## src/rtl/div_pkg.sv

```systemverilog
// -----------------------------------------------------------------------------
// div_pkg
// Shared definitions for the multi-cycle DIV/DIVU unit that sits beside EX.
//   - DIV_DATA_W : default operand width
//   - IDLE / BY_ZERO / ON / END : divider FSM state encodings
//   - EXE_DIV_OP / EXE_DIVU_OP : EX aluop codes that select the divider
//   - is_div_aluop() : true when an aluop routes through the divider
// -----------------------------------------------------------------------------
package div_pkg;

    localparam int DIV_DATA_W = 32;

    // Divider FSM state encodings
    localparam logic [1:0] IDLE    = 2'b00;
    localparam logic [1:0] BY_ZERO = 2'b01;
    localparam logic [1:0] ON      = 2'b10;
    localparam logic [1:0] END     = 2'b11;

    // EX aluop codes served by the divider
    localparam logic [7:0] EXE_DIV_OP  = 8'b00011010;
    localparam logic [7:0] EXE_DIVU_OP = 8'b00011011;

    function automatic logic is_div_aluop(input logic [7:0] aluop);
        return (aluop == EXE_DIV_OP) || (aluop == EXE_DIVU_OP);
    endfunction

endpackage

```

## src/rtl/div_step.sv

```systemverilog
// -----------------------------------------------------------------------------
// div_step
// One combinational restoring-division iteration.
//   rem          : partial remainder (always < divisor on entry)
//   divisor      : divisor magnitude
//   dividend_bit : next dividend bit shifted into the partial remainder
//   rem_next     : partial remainder after this iteration
//   q_bit        : quotient bit produced by this iteration
// -----------------------------------------------------------------------------
module div_step #(
    parameter int DATA_W = 32
) (
    input  logic [DATA_W-1:0] rem,
    input  logic [DATA_W-1:0] divisor,
    input  logic              dividend_bit,
    output logic [DATA_W-1:0] rem_next,
    output logic              q_bit
);

    logic [DATA_W-1:0] low_s;
    logic [DATA_W:0]   sub_s;

    // Trial subtract of the divisor from {rem, dividend_bit}, restore on borrow.
    // The shifted-out top bit of rem means the partial value is >= 2^DATA_W and
    // therefore always exceeds the divisor; the true difference is then < divisor,
    // so the low DATA_W bits of the wrapped subtract are exact.
    always_comb begin
        low_s = {rem[DATA_W-2:0], dividend_bit};
        sub_s = {1'b0, low_s} - {1'b0, divisor};
        q_bit = rem[DATA_W-1] | ~sub_s[DATA_W];
        if (q_bit) begin
            rem_next = sub_s[DATA_W-1:0];
        end else begin
            rem_next = low_s;
        end
    end

endmodule

```

## src/rtl/div_unit.sv

```systemverilog
// -----------------------------------------------------------------------------
// div_unit
// Multi-cycle radix-2 restoring divider for DIV (signed) and DIVU (unsigned).
// EX holds div_start until div_ready, then takes {remainder, quotient}.
//   clk         : pipeline clock
//   reset       : synchronous active-high reset
//   div_start   : request, held by EX until div_ready
//   div_signed  : 1 = DIV, 0 = DIVU (sampled with start)
//   div_opdata1 : dividend (sampled with start)
//   div_opdata2 : divisor  (sampled with start)
//   div_annul   : cancel current operation; wins over start
//   div_result  : {remainder (HI), quotient (LO)}, zero unless div_ready
//   div_ready   : result valid
// Build option: define DIV_EARLY_EXIT_EN to finish in two cycles whenever
// |dividend| < |divisor| (quotient 0, remainder = dividend).
// -----------------------------------------------------------------------------
module div_unit
    import div_pkg::*;
#(
    parameter int DATA_W = DIV_DATA_W,
    parameter int CNT_W  = 6
) (
    input  logic                clk,
    input  logic                reset,
    input  logic                div_start,
    input  logic                div_signed,
    input  logic [DATA_W-1:0]   div_opdata1,
    input  logic [DATA_W-1:0]   div_opdata2,
    input  logic                div_annul,
    output logic [2*DATA_W-1:0] div_result,
    output logic                div_ready
);

    localparam logic [CNT_W-1:0]  CNT_ONE  = {{(CNT_W-1){1'b0}}, 1'b1};
    localparam logic [CNT_W-1:0]  CNT_LAST = CNT_W'(DATA_W-1);
    localparam logic [DATA_W-1:0] ZERO_W   = {DATA_W{1'b0}};

    logic [1:0]          state_r;
    logic [CNT_W-1:0]    cnt_r;
    logic [DATA_W-1:0]   dividend_r;
    logic [DATA_W-1:0]   divisor_r;
    logic [DATA_W-1:0]   rem_r;
    logic [DATA_W-1:0]   quot_r;
    logic                neg_quot_r;
    logic                neg_rem_r;
    logic                ready_r;
    logic [2*DATA_W-1:0] result_r;

    logic [DATA_W-1:0]   abs1_s;
    logic [DATA_W-1:0]   abs2_s;
    logic [DATA_W-1:0]   rem_next_s;
    logic                q_bit_s;
    logic [DATA_W-1:0]   quot_next_s;
    logic                last_step_s;
    logic                out_valid_s;

    function automatic logic [DATA_W-1:0] magnitude(input logic [DATA_W-1:0] value,
                                                    input logic              is_signed);
        if (is_signed && value[DATA_W-1]) begin
            return ZERO_W - value;
        end else begin
            return value;
        end
    endfunction

    div_step #(
        .DATA_W (DATA_W)
    ) u_step (
        .rem          (rem_r),
        .divisor      (divisor_r),
        .dividend_bit (dividend_r[DATA_W-1]),
        .rem_next     (rem_next_s),
        .q_bit        (q_bit_s)
    );

    // Operand magnitudes, next quotient and output-valid decode.
    always_comb begin
        abs1_s      = magnitude(div_opdata1, div_signed);
        abs2_s      = magnitude(div_opdata2, div_signed);
        quot_next_s = {quot_r[DATA_W-2:0], q_bit_s};
        last_step_s = (cnt_r == CNT_LAST);
        out_valid_s = (state_r == END) && div_start && !div_annul;
    end

    // Divider FSM and datapath registers.
    always_ff @(posedge clk) begin
        if (reset) begin
            state_r    <= IDLE;
            cnt_r      <= {CNT_W{1'b0}};
            dividend_r <= ZERO_W;
            divisor_r  <= ZERO_W;
            rem_r      <= ZERO_W;
            quot_r     <= ZERO_W;
            neg_quot_r <= 1'b0;
            neg_rem_r  <= 1'b0;
        end else begin
            case (state_r)
                IDLE: begin
                    if (div_start && !div_annul) begin
                        neg_quot_r <= div_signed & (div_opdata1[DATA_W-1] ^ div_opdata2[DATA_W-1]);
                        neg_rem_r  <= div_signed & div_opdata1[DATA_W-1];
                        dividend_r <= abs1_s;
                        divisor_r  <= abs2_s;
                        cnt_r      <= {CNT_W{1'b0}};
                        rem_r      <= ZERO_W;
                        quot_r     <= ZERO_W;
                        // BY_ZERO is the one-cycle short path: it just carries
                        // the preloaded rem_r/quot_r through to END.
                        if (div_opdata2 == ZERO_W) begin
                            state_r <= BY_ZERO;
`ifdef DIV_EARLY_EXIT_EN
                        end else if (abs1_s < abs2_s) begin
                            state_r <= BY_ZERO;
                            rem_r   <= div_opdata1;
`endif
                        end else begin
                            state_r <= ON;
                        end
                    end else begin
                        state_r <= IDLE;
                    end
                end
                BY_ZERO: begin
                    if (div_annul) begin
                        state_r <= IDLE;
                    end else begin
                        state_r <= END;
                    end
                end
                ON: begin
                    if (div_annul) begin
                        state_r <= IDLE;
                    end else begin
                        dividend_r <= {dividend_r[DATA_W-2:0], 1'b0};
                        cnt_r      <= cnt_r + CNT_ONE;
                        if (last_step_s) begin
                            // Apply signs once the magnitudes are final.
                            quot_r  <= neg_quot_r ? (ZERO_W - quot_next_s) : quot_next_s;
                            rem_r   <= neg_rem_r  ? (ZERO_W - rem_next_s)  : rem_next_s;
                            state_r <= END;
                        end else begin
                            quot_r  <= quot_next_s;
                            rem_r   <= rem_next_s;
                            state_r <= ON;
                        end
                    end
                end
                END: begin
                    if (div_annul || !div_start) begin
                        state_r <= IDLE;
                    end else begin
                        state_r <= END;
                    end
                end
                default: begin
                    state_r <= IDLE;
                end
            endcase
        end
    end

    // Registered handshake outputs: non-zero only while EX is waiting in END.
    always_ff @(posedge clk) begin
        if (reset) begin
            ready_r  <= 1'b0;
            result_r <= {(2*DATA_W){1'b0}};
        end else if (out_valid_s) begin
            ready_r  <= 1'b1;
            result_r <= {rem_r, quot_r};
        end else begin
            ready_r  <= 1'b0;
            result_r <= {(2*DATA_W){1'b0}};
        end
    end

    assign div_ready  = ready_r;
    assign div_result = result_r;

endmodule

```

## config.mk

```make
export PLATFORM = asap7
export DESIGN_NAME = div_unit
export DESIGN_NICKNAME = d
export VERILOG_FILES = /design/src/rtl/div_pkg.sv /design/src/rtl/div_step.sv /design/src/rtl/div_unit.sv
export SDC_FILE = /design/constraint.sdc
export NUM_CORES = 1
export LEC_CHECK = 0
export BUFFER_PORTS_ARGS = -buffer_cell BUFx4_ASAP7_75t_R
export CAP_MARGIN = 20
export CORE_ASPECT_RATIO = 2
export CORE_MARGIN = 0.75
export CORE_UTILIZATION = 50
export CORNER = BC
export CTS_CLUSTER_SIZE = 12
export DETAILED_ROUTE_END_ITERATION = 7
export GPL_TIMING_DRIVEN = 1
export HOLD_SLACK_MARGIN = 12.0
export PLACE_DENSITY = 0.71
export SLEW_MARGIN = 20
export SYNTH_ARGS = -nofsm -noshare
export SYNTH_HDL_FRONTEND = slang
export SYNTH_HIERARCHICAL = 1
export SYNTH_MINIMUM_KEEP_SIZE = 0
export SYNTH_SLANG_ARGS = --single-unit
```

## constraint.sdc

```tcl
# times in ps, capacitances in fF
create_clock -name clk -period 1450 [get_ports clk]
set_clock_uncertainty 15 [all_clocks]
set_input_delay 145 -clock clk [delete_from_list [all_inputs] [get_ports clk]]
set_output_delay 145 -clock clk [all_outputs]
set_load 0.5 [all_outputs]
```

==> results of run 1 <==
worst max-delay path, cell delays in order, from the launching register on:
cell,delay [ps]
DFFHQNx1_ASAP7_75t_R,41
INVx1_ASAP7_75t_R,15
INVx1_ASAP7_75t_R,14
AND2x2_ASAP7_75t_R,19
FAx1_ASAP7_75t_R,19
MAJx2_ASAP7_75t_R,25
MAJx2_ASAP7_75t_R,23
AOI211x1_ASAP7_75t_R,18
OA21x2_ASAP7_75t_R,24
OA211x2_ASAP7_75t_R,23
OA31x2_ASAP7_75t_R,24
OA21x2_ASAP7_75t_R,59
OR2x2_ASAP7_75t_R,32
XNOR2x2_ASAP7_75t_R,27
OR5x1_ASAP7_75t_R,43
OR4x1_ASAP7_75t_R,47
OR4x1_ASAP7_75t_R,36
OA21x2_ASAP7_75t_R,20
XNOR2x2_ASAP7_75t_R,19
OAI22x1_ASAP7_75t_R,10
where the power goes:
part | leakage (nW) | switching (mW) | internal [mW]
logic | 115 | 0.0614 | 0.0642
clock network | 6.25 | 0.0828 | 0.118
registers | 33.3 | 0.00386 | 0.220
total | 155 | 0.148 | 0.403
layer usage:
metal,routed length (µm),track usage,part of all wire,vias up
M3,2320,0.255,0.59,546
M7,0,0,0,-
M2,1350,0.197,0.34,7294
M4,212,0.0147,0.053,74
M5,82,0.0211,0.021,0
M1,-,-,-,5491
M6,0,0,0,0
cell families after synthesis:
logic type,Yosys count,synth area share
simple gates,487,0.220
compound gates,387,0.228
buf+inv,300,0.0800
flops,203,0.295
xor+xnor,193,0.157
fa+ha+maj,30,0.0200
final timing paths:
kind                                     start        endpoint  slack [ps]  cells after the start
worst max-delay path            dividend_r[31]       rem_r[20]         864                     19
worst min-delay path                  rem_r[2]  div_result[34]          20                      1
worst max register to register  dividend_r[31]       rem_r[20]         864                     19
worst min register to register        rem_r[2]  div_result[34]          20                      1
synth_stat cells (all sizes together), types with 2 or more instances:
library cell	n	area, µm²
AND2	100	8.75
AND3	56	4.90
AND4	13	1.33
AND5	7	0.816
AO21	98	8.57
AO22	2	0.262
AO221	12	1.75
AO31	4	0.933
AO32	11	1.28
AOI21	37	4.32
AOI211	19	3.32
AOI221	2	0.408
BUF	87	6.71
DFFHQN	203	59.2
INV	213	9.33
MAJ	29	3.81
NAND2	53	4.64
NOR2	97	8.54
OA21	65	6.63
OA211	46	5.37
OA31	6	1.31
OAI21	26	3.03
OAI22	58	8.46
OR2	33	2.89
OR3	78	6.82
OR4	35	3.57
OR5	13	1.52
XNOR2	176	28.7
XOR2	17	2.73
flip-flops by register name (all words and copies together) (netlist names):
signal,cells
cnt_r,6
div_ready,1
div_result,64
dividend_r,32
divisor_r,32
neg_quot_r,1
neg_rem_r,1
quot_r,32
rem_r,32
state_r,2
stage by stage:
| stage | hold slack [ps] | util |
|---|---|---|
| 2_1_floorplan | 19.3 | - |
| 3_3_place_gp | 20.6 | 0.539 |
| 3_5_place_dp | 21.6 | 0.539 |
| 4_1_cts | 18.5 | 0.555 |
| 5_1_grt | 20.1 | 0.555 |
| 6_report | 19.9 | 0.555 |
area by class of cell:
cell class | count | share of cell area
Timing Repair Buffer | 138 | 0.0636
Sequential cell | 203 | 0.269
Clock buffer | 21 | 0.0275
Tap cell | 208 | 0.0275
Multi-Input combinational cell | 1097 | 0.569
Clock inverter | 1 | 0.00172
Inverter | 213 | 0.0423
==> metrics.cfg, run 1 <==
[global_routing]
grt_start_max_net_pins = 56
first_pass_grt_wire_length_um = 6340
global_route.usage.total = 0.103
grt-ovfl-total = 0
via_count_of_the_first_global_routing_pass = 13100

[clock_tree]
ctsLongestPathBuffers = 3
htreeDepth = 1
clock_latency_reported_for_the_late_side_of_the_worst_skew_pair_ps = 69
cts_root_buf = BUFx8_ASAP7_75t_R
tritoncts.num_buffers = 20
cts_num_sinks = 203
cts_tree = built
hold_buffers = 0
cts_repair_resize_count = 0
cts.clk_slew.worst_paths_ps = 10
post_cts.repair.setup_buffers = 0

[critical_path]
timing.critical_path.from_type = register
critical_path_required_ps = 1485
cp_endpoint_kind = register
critPathArrivalTime_ps = 621
criticalPathCategory = register to register
path_max_fanout = 33

[synthesis]
yosysWarningCount = 33
asyncSetResetFlopFracSynth = 0
synth-main-ff-cell = DFFHQNx1_ASAP7_75t_R
post_synth_inst_count = 1600
synth_area_um2 = 201
synth-seq-area-share = 0.295
syn_avg_cell_area_um2 = 0.125
syn_nets = 1670
yosysUniqueCellTypes = 37
ys_ff_latch = 203

[final_layout]
final_cell_area_um2 = 220
fin_nets = 1743
synthToLayoutAreaGrowth_pct = 9.92
fraction_of_final_layout_cells_with_drive_strength_greater_than_1 = 0.365
number_of_antenna_repair_diodes = 0
mostFrequentLayoutCell = INVx1_ASAP7_75t_R
register_area_um2 = 59.2
multi_input_gate_area_um2 = 125
fillCellCount = 2059
instances_no_fill = 1881
layout_common_cells = INVx1_ASAP7_75t_R (212), DFFHQNx1_ASAP7_75t_R (203), XNOR2x2_ASAP7_75t_R (145), BUFx4_ASAP7_75t_R (133), AND2x2_ASAP7_75t_R (100)

[timing]
final-max-slew-violation-count = 0
timing.final.crit_share = 0.404
grt_setup_unrepaired = no
fin_setup_tns_ps = 0
maxSlewHeadroom = 0.316
timing_worst_slew_pin_value_ps = 219
clock_period_minus_final_worst_setup_slack_ps = 586
setup_viol = 0
fmaxAchievable_mhz = 1710
final-hold-violation-count = 0
timing.final.ws_setup_ps = 864

[drt]
drtIter0Drc = 272
route.antenna.remaining_nets = 0
wire_per_inst_um = 2.11
via_count = 13400
detailedRoute.firstPassIterationCount = 4
drc = 0
detail_route.wirelength_um = 3970
avgViaCountPerCell = 7.13

[place]
post_dp_hpwl_um = 3100
dp_cells = 1859
gp_congestion = 0.613
pre_cts_slack_ps = 877
port_buffers = 133
postPlaceCellArea_um2 = 214

[pwr]
peakVddDrop_mv = 1.06
p_leak_nw = 155
p_per_area_mw_per_mm2 = 2500
fin_total_pwr_mw = 0.551

[floorplan]
num_io_pins = 134
floorplan.die_area_um2 = 467
coreArea_um2 = 397
start_util = 0.505
fp.dieW_um = 15.7
row_cnt = 104
die_height_um = 29.8

[flow_run]
max-cap-violations = 0

[hold_path]
worstHoldPathType = register to register

[outcome]
run_status = finished clean

(Power assumes the default switching activity.)
==> run 2: changes to the inputs <==
--- a/config.mk
+++ b/config.mk
@@ -5,6 +5,7 @@
 export SDC_FILE = /design/constraint.sdc
 export NUM_CORES = 1
 export LEC_CHECK = 0
+export ABC_AREA = 1
 export BUFFER_PORTS_ARGS = -buffer_cell BUFx4_ASAP7_75t_R
 export CAP_MARGIN = 20
 export CORE_ASPECT_RATIO = 2
@@ -15,7 +16,7 @@
 export DETAILED_ROUTE_END_ITERATION = 7
 export GPL_TIMING_DRIVEN = 1
 export HOLD_SLACK_MARGIN = 12.0
-export PLACE_DENSITY = 0.71
+export PLACE_DENSITY = 0.73
 export SLEW_MARGIN = 20
 export SYNTH_ARGS = -nofsm -noshare
 export SYNTH_HDL_FRONTEND = slang
==> constraint.sdc (replaced) <==
# times in ps, capacitances in fF
create_clock -name clk -period 512 [get_ports clk]
set_clock_uncertainty 15 [all_clocks]
set_input_delay 51.2 -clock clk [delete_from_list [all_inputs] [get_ports clk]]
set_output_delay 51.2 -clock clk [all_outputs]
set_load 0.5 [all_outputs]
==> run 2 against run 1 <==
Synthesized cell count up 36%. Clock power rose to 2.9 times the previous value. Clock-buffer cell count unchanged. Final area up 25%. Register-to-register slack worse by 820 ps. Combinational power rose to 3.9 times the previous value. First-iteration DRC count down 12%. Power rose to 3.1 times the previous value. Global-route usage up 0.62 points. Worst setup slack worse by 820 ps. Critical path type unchanged. Critical endpoint is now rem_r[29]. Largest cell class unchanged.
==> metrics.cfg, run 2 <==
[critical_path]
cp_endpoint_kind = register
timing.critical_path.from = rem_r[14]
path_max_fanout = 24  ; -27%
critical_path_required_ps = 550  ; -935 ps
crit-reg2reg-launch = rem_r[14]
timing.critical_path.from_type = register
critPathArrivalTime_ps = 510  ; -111 ps
criticalPathCategory = register to register

[final_layout]
number_of_antenna_repair_diodes = 0  ; unchanged
synthToLayoutAreaGrowth_pct = 11.4
final_cell_area_um2 = 275  ; +25%
number_of_flip_flops_under_the_largest_register_name = 64  ; unchanged
fin_nets = 2436  ; +40%
instances_no_fill = 2598  ; +38%
fraction_of_final_layout_cells_with_drive_strength_greater_than_1 = 0.290  ; -0.0753
mostFrequentLayoutCell = INVx1_ASAP7_75t_R
layout_common_cells = INVx1_ASAP7_75t_R (365), NAND2x1_ASAP7_75t_R (258), AOI21x1_ASAP7_75t_R (230), DFFHQNx1_ASAP7_75t_R (203), OAI21x1_ASAP7_75t_R (178)

[synthesis]
synth-seq-area-share = 0.240  ; -0.0551
syn_nets = 2247  ; +35%
synth_common_cells = INVx1_ASAP7_75t_R (365), NAND2x1_ASAP7_75t_R (258), AOI21x1_ASAP7_75t_R (230), DFFHQNx1_ASAP7_75t_R (203), OAI21x1_ASAP7_75t_R (178)
yosysUniqueCellTypes = 44  ; +19%
asyncSetResetFlopFracSynth = 0  ; unchanged
yosysTopAreaCellShare = 0.240  ; -0.0551
synth_area_um2 = 247  ; +23%
syn_avg_cell_area_um2 = 0.113  ; -9.6%
ys_ff_latch = 203  ; unchanged
post_synth_inst_count = 2177  ; +36%
synth-main-ff-cell = DFFHQNx1_ASAP7_75t_R
synth.most_common_cell = INVx1_ASAP7_75t_R
synth_top_cell_by_area = DFFHQNx1_ASAP7_75t_R
yosysWarningCount = 33  ; unchanged
netlist_top_cells_area = DFFHQNx1_ASAP7_75t_R (24%), AOI21x1_ASAP7_75t_R (11%), NAND2x1_ASAP7_75t_R (9.2%)

[timing]
fin_setup_tns_ps = 0  ; unchanged
timing.final.crit_share = 0.923  ; +0.518
timing_worst_slew_pin_value_ps = 159  ; -59.5 ps
final-max-slew-violation-count = 0  ; unchanged
maxSlewHeadroom = 0.502  ; +0.186
setup_viol = 0  ; unchanged
worst_hold_slack_ps = 15.9  ; -3.98 ps
fmaxAchievable_mhz = 2120  ; +24%
clock_period_minus_final_worst_setup_slack_ps = 472  ; -114 ps
final-hold-violation-count = 0  ; unchanged
grt_setup_unrepaired = no

[floorplan]
fp.dieW_um = 17.2  ; +9.8%
num_io_pins = 134  ; unchanged
coreArea_um2 = 490  ; +23%
start_util = 0.503  ; -0.00212
die_height_um = 32.9  ; +10%
floorplan.die_area_um2 = 566  ; +21%
row_cnt = 116  ; +12%

[clock_tree]
cts.clk_slew.worst_paths_ps = 10  ; about the same
clock_latency_reported_for_the_late_side_of_the_worst_skew_pair_ps = 70  ; about the same
hold_buffers = 109  ; +109
htreeDepth = 1  ; unchanged
ctsLongestPathBuffers = 3  ; unchanged
post_cts.repair.setup_buffers = 0  ; unchanged
cts_tree = built
cts_repair_resize_count = 0  ; unchanged
cts_num_sinks = 203  ; unchanged
cts_root_buf = BUFx8_ASAP7_75t_R
tritoncts.num_buffers = 20  ; unchanged

[global_routing]
via_count_of_the_first_global_routing_pass = 16400  ; +25%
global_route.usage.total = 0.109  ; +0.00621
grt-ovfl-total = 0  ; unchanged
first_pass_grt_wire_length_um = 8120  ; +28%
grt_start_max_net_pins = 103  ; +84%

[drt]
route.antenna.remaining_nets = 0  ; unchanged
drtIter0Drc = 240  ; -12%
detail_route.wirelength_um = 5140  ; +30%
avgViaCountPerCell = 6.79  ; -4.8%
drc = 0  ; unchanged
detailedRoute.firstPassIterationCount = 4  ; unchanged
via_count = 17600  ; +32%
wire_per_inst_um = 1.98  ; -6.1%

[flow_run]
max-cap-violations = 0  ; unchanged

[hold_path]
worstHoldPathType = input port to register
min-delay-start = div_opdata1[30]

[pwr]
p_leak_nw = 188  ; +21%
peakVddDrop_mv = 4.24  ; +300%
p_per_area_mw_per_mm2 = 6190  ; +150%

[place]
gp_congestion = 0.609  ; -0.70%
postPlaceCellArea_um2 = 260  ; +22%
post_dp_hpwl_um = 3970  ; +28%
port_buffers = 133  ; unchanged
dp_cells = 2466  ; +33%

[outcome]
run_status = finished clean

run 2: cell count changes in the layout (fill, tap and decap cells not counted), sizes merged, moves of 78 or more:
cell and delta:
NAND2 +227, AOI21 +193, INV +162, OAI21 +152, XNOR2 -140, BUF +123
NOR2 +97, OR3 -78
run 2: worst max-delay path: stages, from the launching register on:
cell	delay (ps)
DFFHQNx1_ASAP7_75t_R	34
INVx1_ASAP7_75t_R	31
XOR2x2_ASAP7_75t_R	42
NOR2x2_ASAP7_75t_R	15
AOI21x1_ASAP7_75t_R	18
OAI21x1_ASAP7_75t_R	19
AOI21x1_ASAP7_75t_R	21
NOR2x2_ASAP7_75t_R	14
NOR2x2_ASAP7_75t_R	42
BUFx3_ASAP7_75t_R	31
NAND2x1_ASAP7_75t_R	10
OAI21x1_ASAP7_75t_R	14
NOR2x1_ASAP7_75t_R	16
AND2x2_ASAP7_75t_R	19
AND2x2_ASAP7_75t_R	16
NAND2x1_ASAP7_75t_R	15
NOR2x1_ASAP7_75t_R	15
NAND2x1_ASAP7_75t_R	14
AND3x1_ASAP7_75t_R	20
OAI21x1_ASAP7_75t_R	8
AOI21x1_ASAP7_75t_R	11
run 2: final timing paths:
kind | slack, ps | cells past startpoint | endpoint
worst max-delay path | 40 | 20 | rem_r[29]
worst min-delay path | 16 | 5 | dividend_r[30]
worst max register to register | 40 | 20 | rem_r[29]
worst min register to register | 26 | 2 | div_result[31]
run 2: through the flow:
step	setup WS (ps)	power [mW]	utilization
3_5_place_dp	53.6	1.12	0.530
5_1_grt	22.9	1.74	0.560
2_1_floorplan	112	1.06	-
4_1_cts	45.8	1.70	0.560
3_3_place_gp	57.4	1.12	0.530
6_report	39.5	1.70	0.560
run 2: layout make-up:
cell class / instances / area [µm²]
clock inverters: 1 / 0.379
well taps: 232 / 6.77
clock buffers: 21 / 6.05
repair buffers: 261 / 23.4
multi-input cells: 1505 / 162
fillers: 2565 / 216
inverters: 375 / 16.6
flip-flops and latches: 203 / 59.2
run 2: cells by family after synthesis:
group	synth area share
simple gates	0.297
fa+ha+maj	0.00136
buf+inv	0.102
flops	0.240
xor+xnor	0.0732
compound gates	0.286
run 2: power by group:
group | internal, mW | switching [mW]
logic | 0.201 | 0.291
registers | 0.624 | 0.00948
clock network | 0.336 | 0.239
total | 1.16 | 0.539
run 2: layer usage:
metal  vias up  routed length [µm]  GRT usage
M1        7276                   -          -
M2        9545                2020      0.254
M3         742                2640      0.234
M4          68                 385     0.0187
M5           0                 102     0.0184
M6           0                   0          0
M7           -                   0          0
